==> src/rtl/spi_shift_engine.sv <==
// SPI master shift engine: pops TX words, serialises MSB-first on mosi, assembles miso into RX words.
// Supports all four CPOL/CPHA modes with a programmable sclk half-period of clkDiv+1 cycles.
module spi_shift_engine #(
    parameter int unsigned DATAWIDTH = 8,
    parameter int unsigned DIVWIDTH  = 16
) (
    input  logic                 i_clk,
    input  logic                 i_reset,
    input  logic                 i_enable,
    input  logic                 i_cpol,
    input  logic                 i_cpha,
    input  logic [DIVWIDTH-1:0]  i_clk_div,
    input  logic                 i_tx_empty,
    input  logic [DATAWIDTH-1:0] i_tx_data,
    output logic                 o_tx_read_req,
    input  logic                 i_rx_full,
    output logic                 o_rx_write_en,
    output logic [DATAWIDTH-1:0] o_rx_data,
    output logic                 o_sclk,
    output logic                 o_mosi,
    input  logic                 i_miso,
    output logic                 o_ss_n,
    output logic                 o_busy,
    output logic                 o_rx_overflow,
    input  logic                 i_overflow_clear
);

    localparam int unsigned        EdgeW    = $clog2(2 * DATAWIDTH + 1);
    localparam logic [EdgeW-1:0]   LastEdge = EdgeW'(2 * DATAWIDTH);

    typedef enum logic [2:0] {
        StIdle,
        StSettle,
        StLoad,
        StShift,
        StDone,
        StStop
    } state_e;

    state_e               r_state;
    logic [DATAWIDTH-1:0] r_tx_shift;
    logic [DATAWIDTH-1:0] r_rx_shift;
    logic [DATAWIDTH-1:0] r_rx_data;
    logic [DIVWIDTH-1:0]  r_cnt;
    logic [DIVWIDTH-1:0]  r_div;
    logic [EdgeW-1:0]     r_edge;
    logic                 r_cpha;
    logic                 r_sclk;
    logic                 r_mosi;
    logic                 r_ss_n;
    logic                 r_tx_rd;
    logic                 r_ovf;

    logic                 w_tick;
    logic                 w_leading;
    logic                 w_last;
    logic                 w_sample;
    logic                 w_shift_out;
    logic                 w_more;
    logic [EdgeW-1:0]     w_edge_num;
    logic [DATAWIDTH-1:0] w_rx_next;

    // Edges are numbered from 1: odd edges lead, even edges trail.
    always_comb begin
        w_tick      = (r_cnt == r_div);
        w_edge_num  = r_edge + EdgeW'(1);
        w_leading   = w_edge_num[0];
        w_last      = (w_edge_num == LastEdge);
        w_sample    = w_tick && (w_leading ^ r_cpha);
        w_shift_out = w_tick && !(w_leading ^ r_cpha) && !w_last;
        w_rx_next   = w_sample ? {r_rx_shift[DATAWIDTH-2:0], i_miso} : r_rx_shift;
        w_more      = i_enable && !i_tx_empty;
    end

    always_ff @(posedge i_clk) begin
        if (i_reset) begin
            r_state    <= StIdle;
            r_tx_shift <= '0;
            r_rx_shift <= '0;
            r_rx_data  <= '0;
            r_cnt      <= '0;
            r_div      <= '0;
            r_edge     <= '0;
            r_cpha     <= 1'b0;
            r_sclk     <= i_cpol;
            r_mosi     <= 1'b0;
            r_ss_n     <= 1'b1;
            r_tx_rd    <= 1'b0;
            r_ovf      <= 1'b0;
        end else begin
            r_tx_rd <= 1'b0;
            if (r_state == StDone && i_rx_full) begin
                r_ovf <= 1'b1;
            end else if (i_overflow_clear) begin
                r_ovf <= 1'b0;
            end

            case (r_state)
                StIdle: begin
                    r_sclk <= i_cpol;
                    r_ss_n <= 1'b1;
                    if (w_more) begin
                        r_state <= StSettle;
                    end
                end
                StSettle: begin
                    r_tx_rd <= 1'b1;
                    r_state <= StLoad;
                end
                StLoad: begin
                    // sclk itself carries the latched polarity for the rest of the word.
                    r_ss_n     <= 1'b0;
                    r_cpha     <= i_cpha;
                    r_div      <= i_clk_div;
                    r_sclk     <= i_cpol;
                    r_cnt      <= '0;
                    r_edge     <= '0;
                    r_rx_shift <= '0;
                    if (!i_cpha) begin
                        r_mosi     <= i_tx_data[DATAWIDTH-1];
                        r_tx_shift <= i_tx_data << 1;
                    end else begin
                        r_tx_shift <= i_tx_data;
                    end
                    r_state <= StShift;
                end
                StShift: begin
                    if (w_tick) begin
                        r_cnt  <= '0;
                        r_sclk <= ~r_sclk;
                        r_edge <= w_edge_num;
                    end else begin
                        r_cnt <= r_cnt + DIVWIDTH'(1);
                    end
                    r_rx_shift <= w_rx_next;
                    if (w_shift_out) begin
                        r_mosi     <= r_tx_shift[DATAWIDTH-1];
                        r_tx_shift <= r_tx_shift << 1;
                    end
                    if (w_tick && w_last) begin
                        r_rx_data <= w_rx_next;
                        r_state   <= StDone;
                    end
                end
                StDone: begin
                    r_cnt <= '0;
                    // Back-to-back words skip SETTLE and keep ssN low.
                    if (w_more) begin
                        r_tx_rd <= 1'b1;
                        r_state <= StLoad;
                    end else begin
                        r_state <= StStop;
                    end
                end
                StStop: begin
                    if (r_cnt == r_div) begin
                        r_ss_n  <= 1'b1;
                        r_state <= StIdle;
                    end else begin
                        r_cnt <= r_cnt + DIVWIDTH'(1);
                    end
                end
                default: begin
                    r_state <= StIdle;
                end
            endcase
        end
    end

    assign o_tx_read_req = r_tx_rd;
    assign o_rx_write_en = (r_state == StDone) && !i_rx_full;
    assign o_rx_data     = r_rx_data;
    assign o_sclk        = r_sclk;
    assign o_mosi        = r_mosi;
    assign o_ss_n        = r_ss_n;
    assign o_busy        = (r_state != StIdle);
    assign o_rx_overflow = r_ovf;

endmodule

==> config.mk <==
export PLATFORM = asap7
export DESIGN_NAME = spi_shift_engine
export DESIGN_NICKNAME = d
export VERILOG_FILES = /design/src/rtl/spi_shift_engine.sv
export SDC_FILE = /design/constraint.sdc
export NUM_CORES = 1
export LEC_CHECK = 0
export BUFFER_PORTS_ARGS = -buffer_cell BUFx2_ASAP7_75t_R
export CORE_ASPECT_RATIO = 0.6
export CORE_MARGIN = 1.5
export CORE_UTILIZATION = 43
export CORNER = BC
export DETAILED_ROUTE_END_ITERATION = 6
export PLACE_DENSITY = 0.65
export REMOVE_ABC_BUFFERS = 1
export SYNTH_ARGS = -nofsm -noshare
export SYNTH_HDL_FRONTEND = slang
export SYNTH_SLANG_ARGS = --single-unit
==> constraint.sdc <==
# times in ps, capacitances in fF
create_clock -name i_clk -period 260 [get_ports i_clk]
set_clock_uncertainty 10 [all_clocks]
set_input_delay 39 -clock i_clk [delete_from_list [all_inputs] [get_ports i_clk]]
set_output_delay 39 -clock i_clk [all_outputs]
set_load 1 [all_outputs]
Word level (Yosys, flattened, before mapping):

Cells that the tools add are included.

* mux-type cells: 27
* bitwise gates (word level): 2
* eq/ne operators: 15
* magnitude comparators: 0
* divide/modulo/power cells: 0
* shift operators: 0
* multipliers: 0
* reduce and logical (&&, ||, !) cells: 28
* add/sub/neg operators: 2

Operators with widths (number)
* $pmux 16 s3: 1
* $mux 16: 2
* $pmux 8 s2: 2
* $mux 8: 3
* $pmux 3 s6: 1
* $add 16x1->16 const B: 1
* $eq 16x16->1: 1
* $ne 2x2->1 const B: 7
* $mux 3: 4
* $reduce_and 2->1: 6
* $reduce_bool 3->1: 4
* $pmux 5 s2: 1
* $mux 1: 8
* $logic_and 1x1->1: 7
* $eq 3x2->1 const B: 2
* $eq 3x3->1 const B: 2
* $pmux 1 s2: 3
* $reduce_and 3->1: 2
* $add 5x1->5 const B: 1
* $eq 5x5->1 const B: 1
* $mux 5: 1
* $logic_not 1->1: 4
* $reduce_bool 2->1: 2
* $reduce_or 2->1: 2
* 6 further kinds: 6

* RAM bits: 0
* flip-flop bits (word level): 70
* output and inout bits: 15
* word-level logic and storage cells: 87
* memory bits (read-only): 0
* bits of input ports: 33
* bits in latches: 0
* memories: 0

Longest topological paths before layout:

Gate-level depths: netlist of the first run.

* depth after elaboration: 7
* mapped depth: 9
* mapped depth without buffers: 6

Least setup slack after synthesis of the first run:

No wires, ideal clock.

* path type: reg2reg
* start: register r_cnt[0]
* end: register r_cnt[10]
* period minus slack after synthesis: 237.1 ps
* data arrival time: 211.8 ps
* cell stages (with the launch flop): 9
* buffers on the path: 2
* data required time: 234.7 ps
* library setup time: 15.3 ps
* slack: 22.9 ps
* cells stage by stage: DFFHQNx1 > BUFx6f > OR5x1 > BUFx3 > OR4x2 > OR4x1 > AO21x2 > AO221x1 > OAI21x1

* longest elaborated chain between the ends: 3
* elaborated cells on any way between the ends: 7

RTL lines
* from (decl): RTL line 44 `logic [DIVWIDTH-1:0] r_cnt;`
* from (signal assigned): RTL line 133 `r_cnt <= r_cnt + DIVWIDTH'(1);`
* from (signal assigned): RTL line 160 `r_cnt <= r_cnt + DIVWIDTH'(1);`
* $add 16x1->16 / $eq 16x16->1 (equally long branches)
* $mux 16 (tied with other cells): RTL line 128 `if (w_tick) begin`
* $pmux 16 s3 / $reduce_and 2->1 (equally long branches)

Several ways; a longest one is shown, not always the timed one. The select of a mux whose other input is x is not followed.
A chain may end at the register's enable or synchronous reset.

Worst setup path after layout of the first run:

* start: register r_state[0]
* end: output port o_rx_write_en

* longest elaborated chain between the ends: 2

RTL lines
* from (decl): RTL line 40 `state_e r_state;`
* from (signal assigned): RTL line 77 `r_state <= StIdle;`
* from (signal assigned): RTL line 103 `r_state <= StSettle;`
* from (signal assigned): RTL line 108 `r_state <= StLoad;`
* $eq 3x3->1: RTL line 171 `assign o_rx_write_en = (r_state == StDone) && !i_rx_full;`
* $logic_and 1x1->1: RTL line 171
* to (decl): RTL line 17 `output logic o_rx_write_en,`

Every way passes these cells.

==> results of run 1 <==
flip-flops by register name (all words and copies together) (netlist names):
name / count
o_mosi: 1
r_cpha: 1
r_rx_shift: 8
o_ss_n: 1
o_sclk: 1
o_rx_overflow: 1
r_div: 16
r_edge: 5
o_tx_read_req: 1
r_cnt: 16
r_state: 3
r_tx_shift: 8
o_rx_data: 8
path summary, 6_finish.rpt:
kind,from,to,slack (ps)
min,i_cpol,o_sclk,3
max,r_state[0],o_rx_write_en,10
min reg2reg,r_rx_shift[7],r_rx_shift[7],26
max reg2reg,r_cnt[12],r_rx_shift[1],16
routing by layer:
layer / vias to the layer above / share of wire / GRT usage
M7: - / 0 / 0
M6: 0 / 0 / 0
M5: 0 / 0.028 / 0.0195
M4: 33 / 0.10 / 0.0243
M1: 1704 / - / -
M3: 287 / 0.38 / 0.109
M2: 2330 / 0.49 / 0.193
cell families (layout without fill, tap and decap cells):
group	count (synthesis)	count (layout)
flops	70	70
buf+inv	71	145
compound gates	117	117
simple gates	166	166
xor+xnor	19	19
placed cells by master, fill, tap and decap left out, types with 2 or more instances in the layout:
cell,n
AND2x2,16
AND3x1,20
AND4x1,4
AO21x1,26
AO221x1,5
AO22x1,3
AO32x1,3
AOI211x1,6
AOI22x1,2
BUFx2,64
BUFx3,23
BUFx4,9
DFFHQNx1,70
INVx1,42
INVx3,4
NAND2x1,41
NOR2x1,22
NOR3x1,3
OA211x2,26
OA21x2,11
OA222x2,8
OAI21x1,14
OAI22x1,9
OR2x2,16
OR3x1,20
OR3x2,2
OR4x1,17
OR5x1,4
XOR2x2,17
power groups by stage:
stage	Sequential, mW	Clock, mW	Combinational, mW
after floorplan	0.611	0	0.643
after global placement	0.606	0	0.829
after detailed placement	0.606	0	0.833
after CTS	0.590	0.317	0.843
after global routing	0.595	0.330	0.886
final	0.589	0.314	0.847
cell type report:
cell class / instances / area [sq um]
fill: 670 / 63.1
multi-input combinational: 302 / 32.5
sequential: 70 / 20.4
timing repair buffer: 87 / 6.68
tap: 64 / 1.87
inverter: 42 / 1.84
clock buffer: 10 / 1.36
clock inverter: 6 / 0.510
metrics by stage:
step | setup WS (ps) | utilization | hold WS [ps] | setup TNS, ps
floorplan | -41.9 | - | 24.5 | -390
global placement | 19.9 | 0.484 | 25.6 | 0
detailed placement | 19.7 | 0.484 | 26.3 | 0
CTS | 10.1 | 0.507 | 0.105 | 0
global route | 3.34 | 0.508 | 1.48 | 0
finish | 9.53 | 0.508 | 3.08 | 0
worst max-delay path, delay by kind of cell, from the launching register on:
family | cells | cell delay [ps]
and+or+nand+nor | 2 | 35
DFF | 1 | 59
buffers and inverters | 3 | 57
what timing repair did:
item	CTS	global route
setup endpoints to repair	0	0
hold buffers	16	1
hold endpoints to repair	16	1
gates resized for setup	0	0
==> metrics.md, run 1 <==
| Metric | Value |
|---|---|
| Clock Power Share | 0.180 |
| Global-route usage over all layers | 0.0705 |
| Iteration-0 DRC Markers | 99 |
| Internal power | 1.05 mW |
| Root Driver | BUFx4 |
| Startpoint Class | flip-flop |
| Synth cell types | 36 |
| Syn Area/Cell | 0.129 sq um |
| Routed Antenna Nets | 0 |
| PortBufs | 47 |
| CP max stage delay | 60 ps |
| Die Y | 11.9 um |
| Dpl hpwl | 903 um |
| Final GP Congestion | 0.591 |
| Switching power | 0.702 mW |
| CP required | 211 ps |
| Synth top area cells | DFFHQNx1 (36%), NAND2x1 (6.3%), OA211x2 (5.3%), XOR2x2 (4.8%), AO21x1 (4.0%) |
| Comb pwr share | 0.484 |
| Final setup fails | 0 |
| Die area | 214 sq um |
| Worst slew pin tran | 86.0 ps |
| 1st-pass router iterations | 4 |
| Leakage | 41.9 nW |
| Tot Pwr | 1.75 mW |
| Share of layout cells above drive strength 1 | 0.393 |
| Post-route design area | 65.2 sq um |
| CTS max path bufs | 2 |
| Vias in the first global route | 3986 |
| Max-Cap Viols | 0 |
| Post-route insts no fill | 581 |
| M4 routed WL | 125 um |
| H-tree Lvls | 3 |
| Clock Pin Slew Worst Setup and Hold Paths | 18 ps |
| Worst-Skew Late Latency | 48 ps |
| Area growth, synth to finish | 13.7% |
| Critical-path cell list | INVx1 > OR3x1 > BUFx3 > NOR2x1 > BUFx2 |
| Slowest-stage cell, CP | DFFHQNx1 |
| Xor/xnor cell area share of the yosys netlist | 0.0534 |
| Sequential share of the synthesized area | 0.356 |
| CTS tree | built |
| M2 WL | 586 um |
| Slew Viols, Final | 0 |
| P per Cell Area | 26900 nW/um^2 |
| Core area | 128 sq um |
| #FFs+latches synth | 70 |
| Adder-cell share of the synthesized area | 0 |
| Post-synth top cells | DFFHQNx1 (70), INVx1 (42), NAND2x1 (41) |
| Most numerous cell in the Yosys netlist | DFFHQNx1 |
| Warnings from Yosys | 1 |
| Worst ir drop on vdd | 8.20 mV |
| Final wirelength | 1200 um |
| Yosys top cell by area | DFFHQNx1 |
| Simple-Gate Fraction of Synth Area | 0.265 |
| Critical path class | reg2out |
| Routed wl M3 | 456 um |
| Hold Path Depth | 3 |
| Largest family of logic cells by synthesized area | simple AND/OR/NAND/NOR gates |
| Cell Area, Synth | 57.3 sq um |
| Hold Path Class | in2reg |
| Largest net degree at the start of global routing | 34 |
| Die Width | 17.9 um |
| WL/cell | 2.07 um |
| Fmax | 3990 MHz |
| Worst setup EP type | output pin |
| Switching Fraction | 0.401 |
| Drc violations | 0 |
| Placed cells | 548 |
| Compound-Gate Fraction of Synth Area | 0.248 |
| Vias per inst | 7.49 |
| Clock Sinks | 70 |
| Tmin final | 250 ps |
| Synth top area share | 0.356 |
| Status | complete, no violations |
| Placed inst area | 62.1 sq um |
| Setup bufs post-CTS | 0 |
| First-pass GRT wire length | 1940 um |
| CP max FO | 9 |
| Rel. slew slack | 0.731 |
| Ys flop type | DFFHQNx1 |
| Worst path arrival time | 201 ps |
| Inserted Diodes | 0 |
| Initial Util | 0.447 |
| Post-synth ARST share | 0 |
| Cts bufs inserted | 9 |
| DR vias | 4354 |
| IO Pins | 48 |
| Syn Inst Count | 443 |
| Nets@finish | 545 |
| Cell Rows | 32 |
| Hold Vio Cnt, Final | 0 |
| R2R cell count | 7 |
| Reg power frac | 0.337 |
| Final Cycle Share | 0.963 |
| GR Overflow Total | 0 |
| RSZ-0062 raised after global routing | false |
Note: power is estimated with default switching activity, not from simulation.
==> run 2: changes to the inputs <==
Settings changed: CORE_UTILIZATION 43 to 50, HOLD_SLACK_MARGIN set to 15.0, PLACE_DENSITY 0.65 to 0.73.
==> metrics.md, run 2 (same netlist as run 1, synthesis figures left out) <==
| Metric | Value |
|---|---|
| Critical path class | reg2out |
| Share of layout cells above drive strength 1 | 0.417 |
| H-tree Lvls | 3 |
| M2 WL | 523 um |
| Multi-input logic area | 32.5 sq um |
| Fmax | 3980 MHz |
| Die Width | 16.8 um |
| Global-route usage over all layers | 0.0780 |
| Tot Pwr | 1.77 mW |
| Worst slew pin tran | 90.1 ps |
| Setup bufs post-CTS | 0 |
| RSZ-0062 raised after global routing | false |
| Hold_ws | 15.7 ps |
| Inserted Diodes | 0 |
| Slowest-stage cell, CP | DFFHQNx1 |
| # resized after CTS | 0 |
| Comb pwr share | 0.479 |
| Register area | 20.4 sq um |
| CTS tree | built |
| Worst ir drop on vdd | 9.25 mV |
| Status | complete, no violations |
| Reg power frac | 0.331 |
| Initial Util | 0.514 |
| Startpoint Class | flip-flop |
| Final wirelength | 1180 um |
| Slew Viols, Final | 0 |
| Nets@finish | 567 |
| Drc violations | 0 |
| 1st-pass router iterations | 4 |
| Cts bufs inserted | 9 |
| Switching power | 0.695 mW |
| Worst path arrival time | 203 ps |
| Commonest non-fill, non-tap cell in the layout | BUFx2 |
| Area growth, synth to finish | 16.6% |
| CP max stage delay | 60 ps |
| CP max FO | 9 |
| Filler cells | 592 |
| Clock Pin Slew Worst Setup and Hold Paths | 17 ps |
| Routed Antenna Nets | 0 |
| CTS max path bufs | 2 |
| Max-Cap Viols | 0 |
| Leakage | 43.3 nW |
| Critical-path cell list | INVx1 > OR3x1 > BUFx3 > NOR2x1 > BUFx2 |
| Vias in the first global route | 3965 |
| CP required | 211 ps |
| Clock Power Share | 0.190 |
| First-pass GRT wire length | 1910 um |
| Hold Vio Cnt, Final | 0 |
| Final WS setup | 8.47 ps |
| Root Driver | BUFx4 |
| Final Cycle Share | 0.967 |
| Worst setup EP type | output pin |
| Cell Rows | 30 |
| Rel. slew slack | 0.719 |
| Vias per inst | 7.39 |
| Biggest regs | r_cnt: 16 flops, r_div: 16 flops |
| Tmin final | 252 ps |
| Final setup fails | 0 |
| WL/cell | 1.96 um |
| Switching Fraction | 0.392 |
| Internal power | 1.08 mW |
| DR vias | 4427 |
| GR Overflow Total | 0 |
| Pre-CTS setup slack | 20.0 ps |
| M4 routed WL | 154 um |
| Routed wl M3 | 459 um |
| PortBufs | 47 |
| IO Pins | 48 |
| Die Y | 11.3 um |
| Die area | 190 sq um |
| Core area | 112 sq um |
| Final design utilization | 0.599 |
| Worst-Skew Late Latency | 47 ps |
| P per Cell Area | 26500 nW/um^2 |
| Largest net degree at the start of global routing | 34 |
| Iteration-0 DRC Markers | 149 |
| Commonest cells after routing, fill and taps aside | BUFx2 (86), DFFHQNx1 (70), INVx1 (42), NAND2x1 (41) |
| Final GP Congestion | 0.583 |
| Dpl hpwl | 880 um |
| Clock Sinks | 70 |
| Hold Path Class | in2reg |
==> run 2: cell types whose count changed in the layout (fill, tap and decap cells not counted), sizes merged <==
cell	delta
INV	-3
BUF	+25
==> run 2: final cells by class <==
class / instances / share of cell area
well taps: 60 / 0.0262
inverters: 42 / 0.0275
clock inverters: 3 / 0.00393
clock buffers: 13 / 0.0266
repair buffers: 109 / 0.124
flip-flops and latches: 70 / 0.305
multi-input cells: 302 / 0.486
==> run 2: final timing paths <==
kind / endpoint / cells past startpoint / slack, ps / from
min: o_sclk / 4 / 16 / i_cpol
max reg2reg: r_rx_shift[4] / 7 / 18 / r_cnt[1]
min reg2reg: r_rx_shift[7] / 1 / 26 / r_rx_shift[7]
max: o_rx_write_en / 5 / 8 / r_state[0]
==> run 2: worst max-delay path, delay by kind of cell (launching register included) <==
kind          cells  cell delay (ps)
buf+inv           3               58
flops             1               60
simple gates      2               36
==> run 2: power by group through the flow <==
stage | Sequential [mW] | Combinational, mW | Clock, mW
after floorplan | 0.611 | 0.643 | 0
after global placement | 0.604 | 0.820 | 0
after detailed placement | 0.603 | 0.825 | 0
after CTS | 0.587 | 0.842 | 0.339
after global routing | 0.592 | 0.883 | 0.349
final | 0.587 | 0.850 | 0.337
==> run 2: what timing repair did <==
item | 4_1_cts | 5_1_grt
endpoints found under the hold margin | 21 | 0
endpoints found under the setup margin | 0 | 0
hold buffers | 38 | 0
==> run 2: stage by stage <==
step                      TNS, ps  instance area [sq um]  std cells
after floorplan              -390                   54.8        414
after global placement          0                   62.0        545
after detailed placement        0                   62.0        545
after CTS                       0                   66.8        599
after global routing            0                   66.8        599
final                           0                   66.8        599
==> run 2: layer usage <==
layer	share of wire	up-vias	track usage
M7	0	-	0
M6	0	0	0
M5	0.032	0	0.0215
M4	0.13	35	0.0303
M3	0.39	299	0.124
M2	0.45	2344	0.207
M1	-	1749	-
==> run 3: changes to the inputs <==
Settings changed: CORE_ASPECT_RATIO 0.6 to not set, GPL_TIMING_DRIVEN set to 0.
==> metrics.md, run 3 (same netlist as run 1, synthesis figures left out) <==
| Metric | Value |
|---|---|
| H-tree Lvls | 3 |
| WL/cell | 1.86 um |
| Root Driver | BUFx4 |
| Clock Sinks | 70 |
| Critical-path cell list | XOR2x1 > OR4x1 > OR2x2 > OR3x1 > OR3x2 > OAI22x1 |
| Hold Path Class | in2reg |
| Iteration-0 DRC Markers | 108 |
| Worst path arrival time | 278 ps |
| Tot Pwr | 1.81 mW |
| Reg2reg setup slack | 6 ps |
| Routed wl M3 | 527 um |
| Slew Viols, Final | 0 |
| M4 routed WL | 90 um |
| Drc violations | 0 |
| Final design utilization | 0.591 |
| GR Overflow Total | 0 |
| CTS tree | built |
| Die Width | 13.7 um |
| Biggest regs | r_cnt: 16 flops, r_div: 16 flops |
| Critical path class | reg2reg |
| Final Cycle Share | 0.977 |
| Nets@finish | 548 |
| Final GP Congestion | 0.554 |
| Area growth, synth to finish | 16.0% |
| Largest net degree at the start of global routing | 31 |
| Dpl hpwl | 772 um |
| Tmin final | 254 ps |
| Highest metal layer with signal wires | M5 |
| Final setup fails | 0 |
| M2 WL | 448 um |
| Worst-Skew Late Latency | 47 ps |
| Cts bufs inserted | 9 |
| Hold Vio Cnt, Final | 0 |
| Routed Antenna Nets | 0 |
| Vias in the first global route | 3940 |
| Initial Util | 0.509 |
| Clock Pin Slew Worst Setup and Hold Paths | 17 ps |
| Worst setup EP type | flip-flop |
| Startpoint Class | flip-flop |
| Commonest cells after routing, fill and taps aside | BUFx2 (86), DFFHQNx1 (66), NAND2x1 (41), INVx1 (40) |
| CP max stage delay | 58 ps |
| Rel. slew slack | 0.608 |
| Status | complete, no violations |
| CP max FO | 8 |
| Vias per inst | 7.16 |
| CTS max path bufs | 2 |
| PortBufs | 47 |
| Leakage | 41.8 nW |
| RSZ-0062 raised after global routing | false |
| P per Cell Area | 27200 nW/um^2 |
| Max-Cap Viols | 0 |
| Core area | 113 sq um |
| Commonest non-fill, non-tap cell in the layout | BUFx2 |
| First-pass GRT wire length | 1820 um |
| Die Y | 13.7 um |
| Inserted Diodes | 0 |
| Die area | 188 sq um |
| IO Pins | 48 |
| CP required | 285 ps |
| Fmax | 3940 MHz |
| Final wirelength | 1120 um |
| Global-route usage over all layers | 0.0725 |
| Worst ir drop on vdd | 11.0 mV |
| Slowest-stage cell, CP | DFFHQNx2 |
| Worst slew pin tran | 125 ps |
| 1st-pass router iterations | 4 |
| CP delay by family, top | simple AND/OR/NAND/NOR gates |
| Share of layout cells above drive strength 1 | 0.419 |
| DR vias | 4282 |
| Buf+Inv Stages, Crit Path | 0 |
| Cell Rows | 39 |
## run 3: metrics by stage
step	setup WS, ps	instances	hold WS [ps]	cell area (sq um)	TNS [ps]
after floorplan	-41.9	414	24.5	54.8	-390
after global placement	-77.3	539	25.4	60.5	-1574
after detailed placement	-79.2	539	25.3	60.5	-1687
after CTS	-3.76	595	16.5	66.0	-37.7
after global routing	0.388	598	17.2	66.5	0
final	6.00	598	17.7	66.5	0
## run 3: area by class of cell
cell class | count | area (sq um)
multi-input combinational | 303 | 32.9
timing repair buffer | 89 | 6.53
inverter | 42 | 1.87
clock buffer | 14 | 2.38
fill | 639 | 46.0
sequential | 70 | 20.5
tap | 78 | 2.27
clock inverter | 2 | 0.146
## run 3: power by group
part / leakage [nW] / internal [mW] / switching [mW]
sequential: 11.6 / 0.534 / 0.0679
combinational: 27.9 / 0.335 / 0.471
clock: 2.24 / 0.249 / 0.155
## run 3: final timing paths
path         depth (start not counted)            end     startpoint
max                                  6  r_rx_shift[4]       r_cnt[8]
min                                  5  r_rx_shift[0]         i_miso
max reg2reg                          6  r_rx_shift[4]       r_cnt[8]
min reg2reg                          1  r_rx_shift[7]  r_rx_shift[7]
## run 3: routing by layer
layer,GRT usage,vias up
M1,-,1712
M2,0.170,2308
M3,0.135,216
M4,0.0165,46
M5,0.0334,0
M6,0,0
M7,0,-
## run 3: repair_timing
item                       4_1_cts  5_1_grt
setup buffers                    0        3
gates cloned                     1        0
hold endpoints to repair        21        0
setup endpoints to repair       47       36
pin swaps                        1        0
hold buffers                    39        0
gates resized for setup          4        9
## run 3: worst min-delay path: stages
cell	delay, ps
BUFx2	10
BUFx2	12
BUFx2	12
INVx1	7
OAI22x1	7
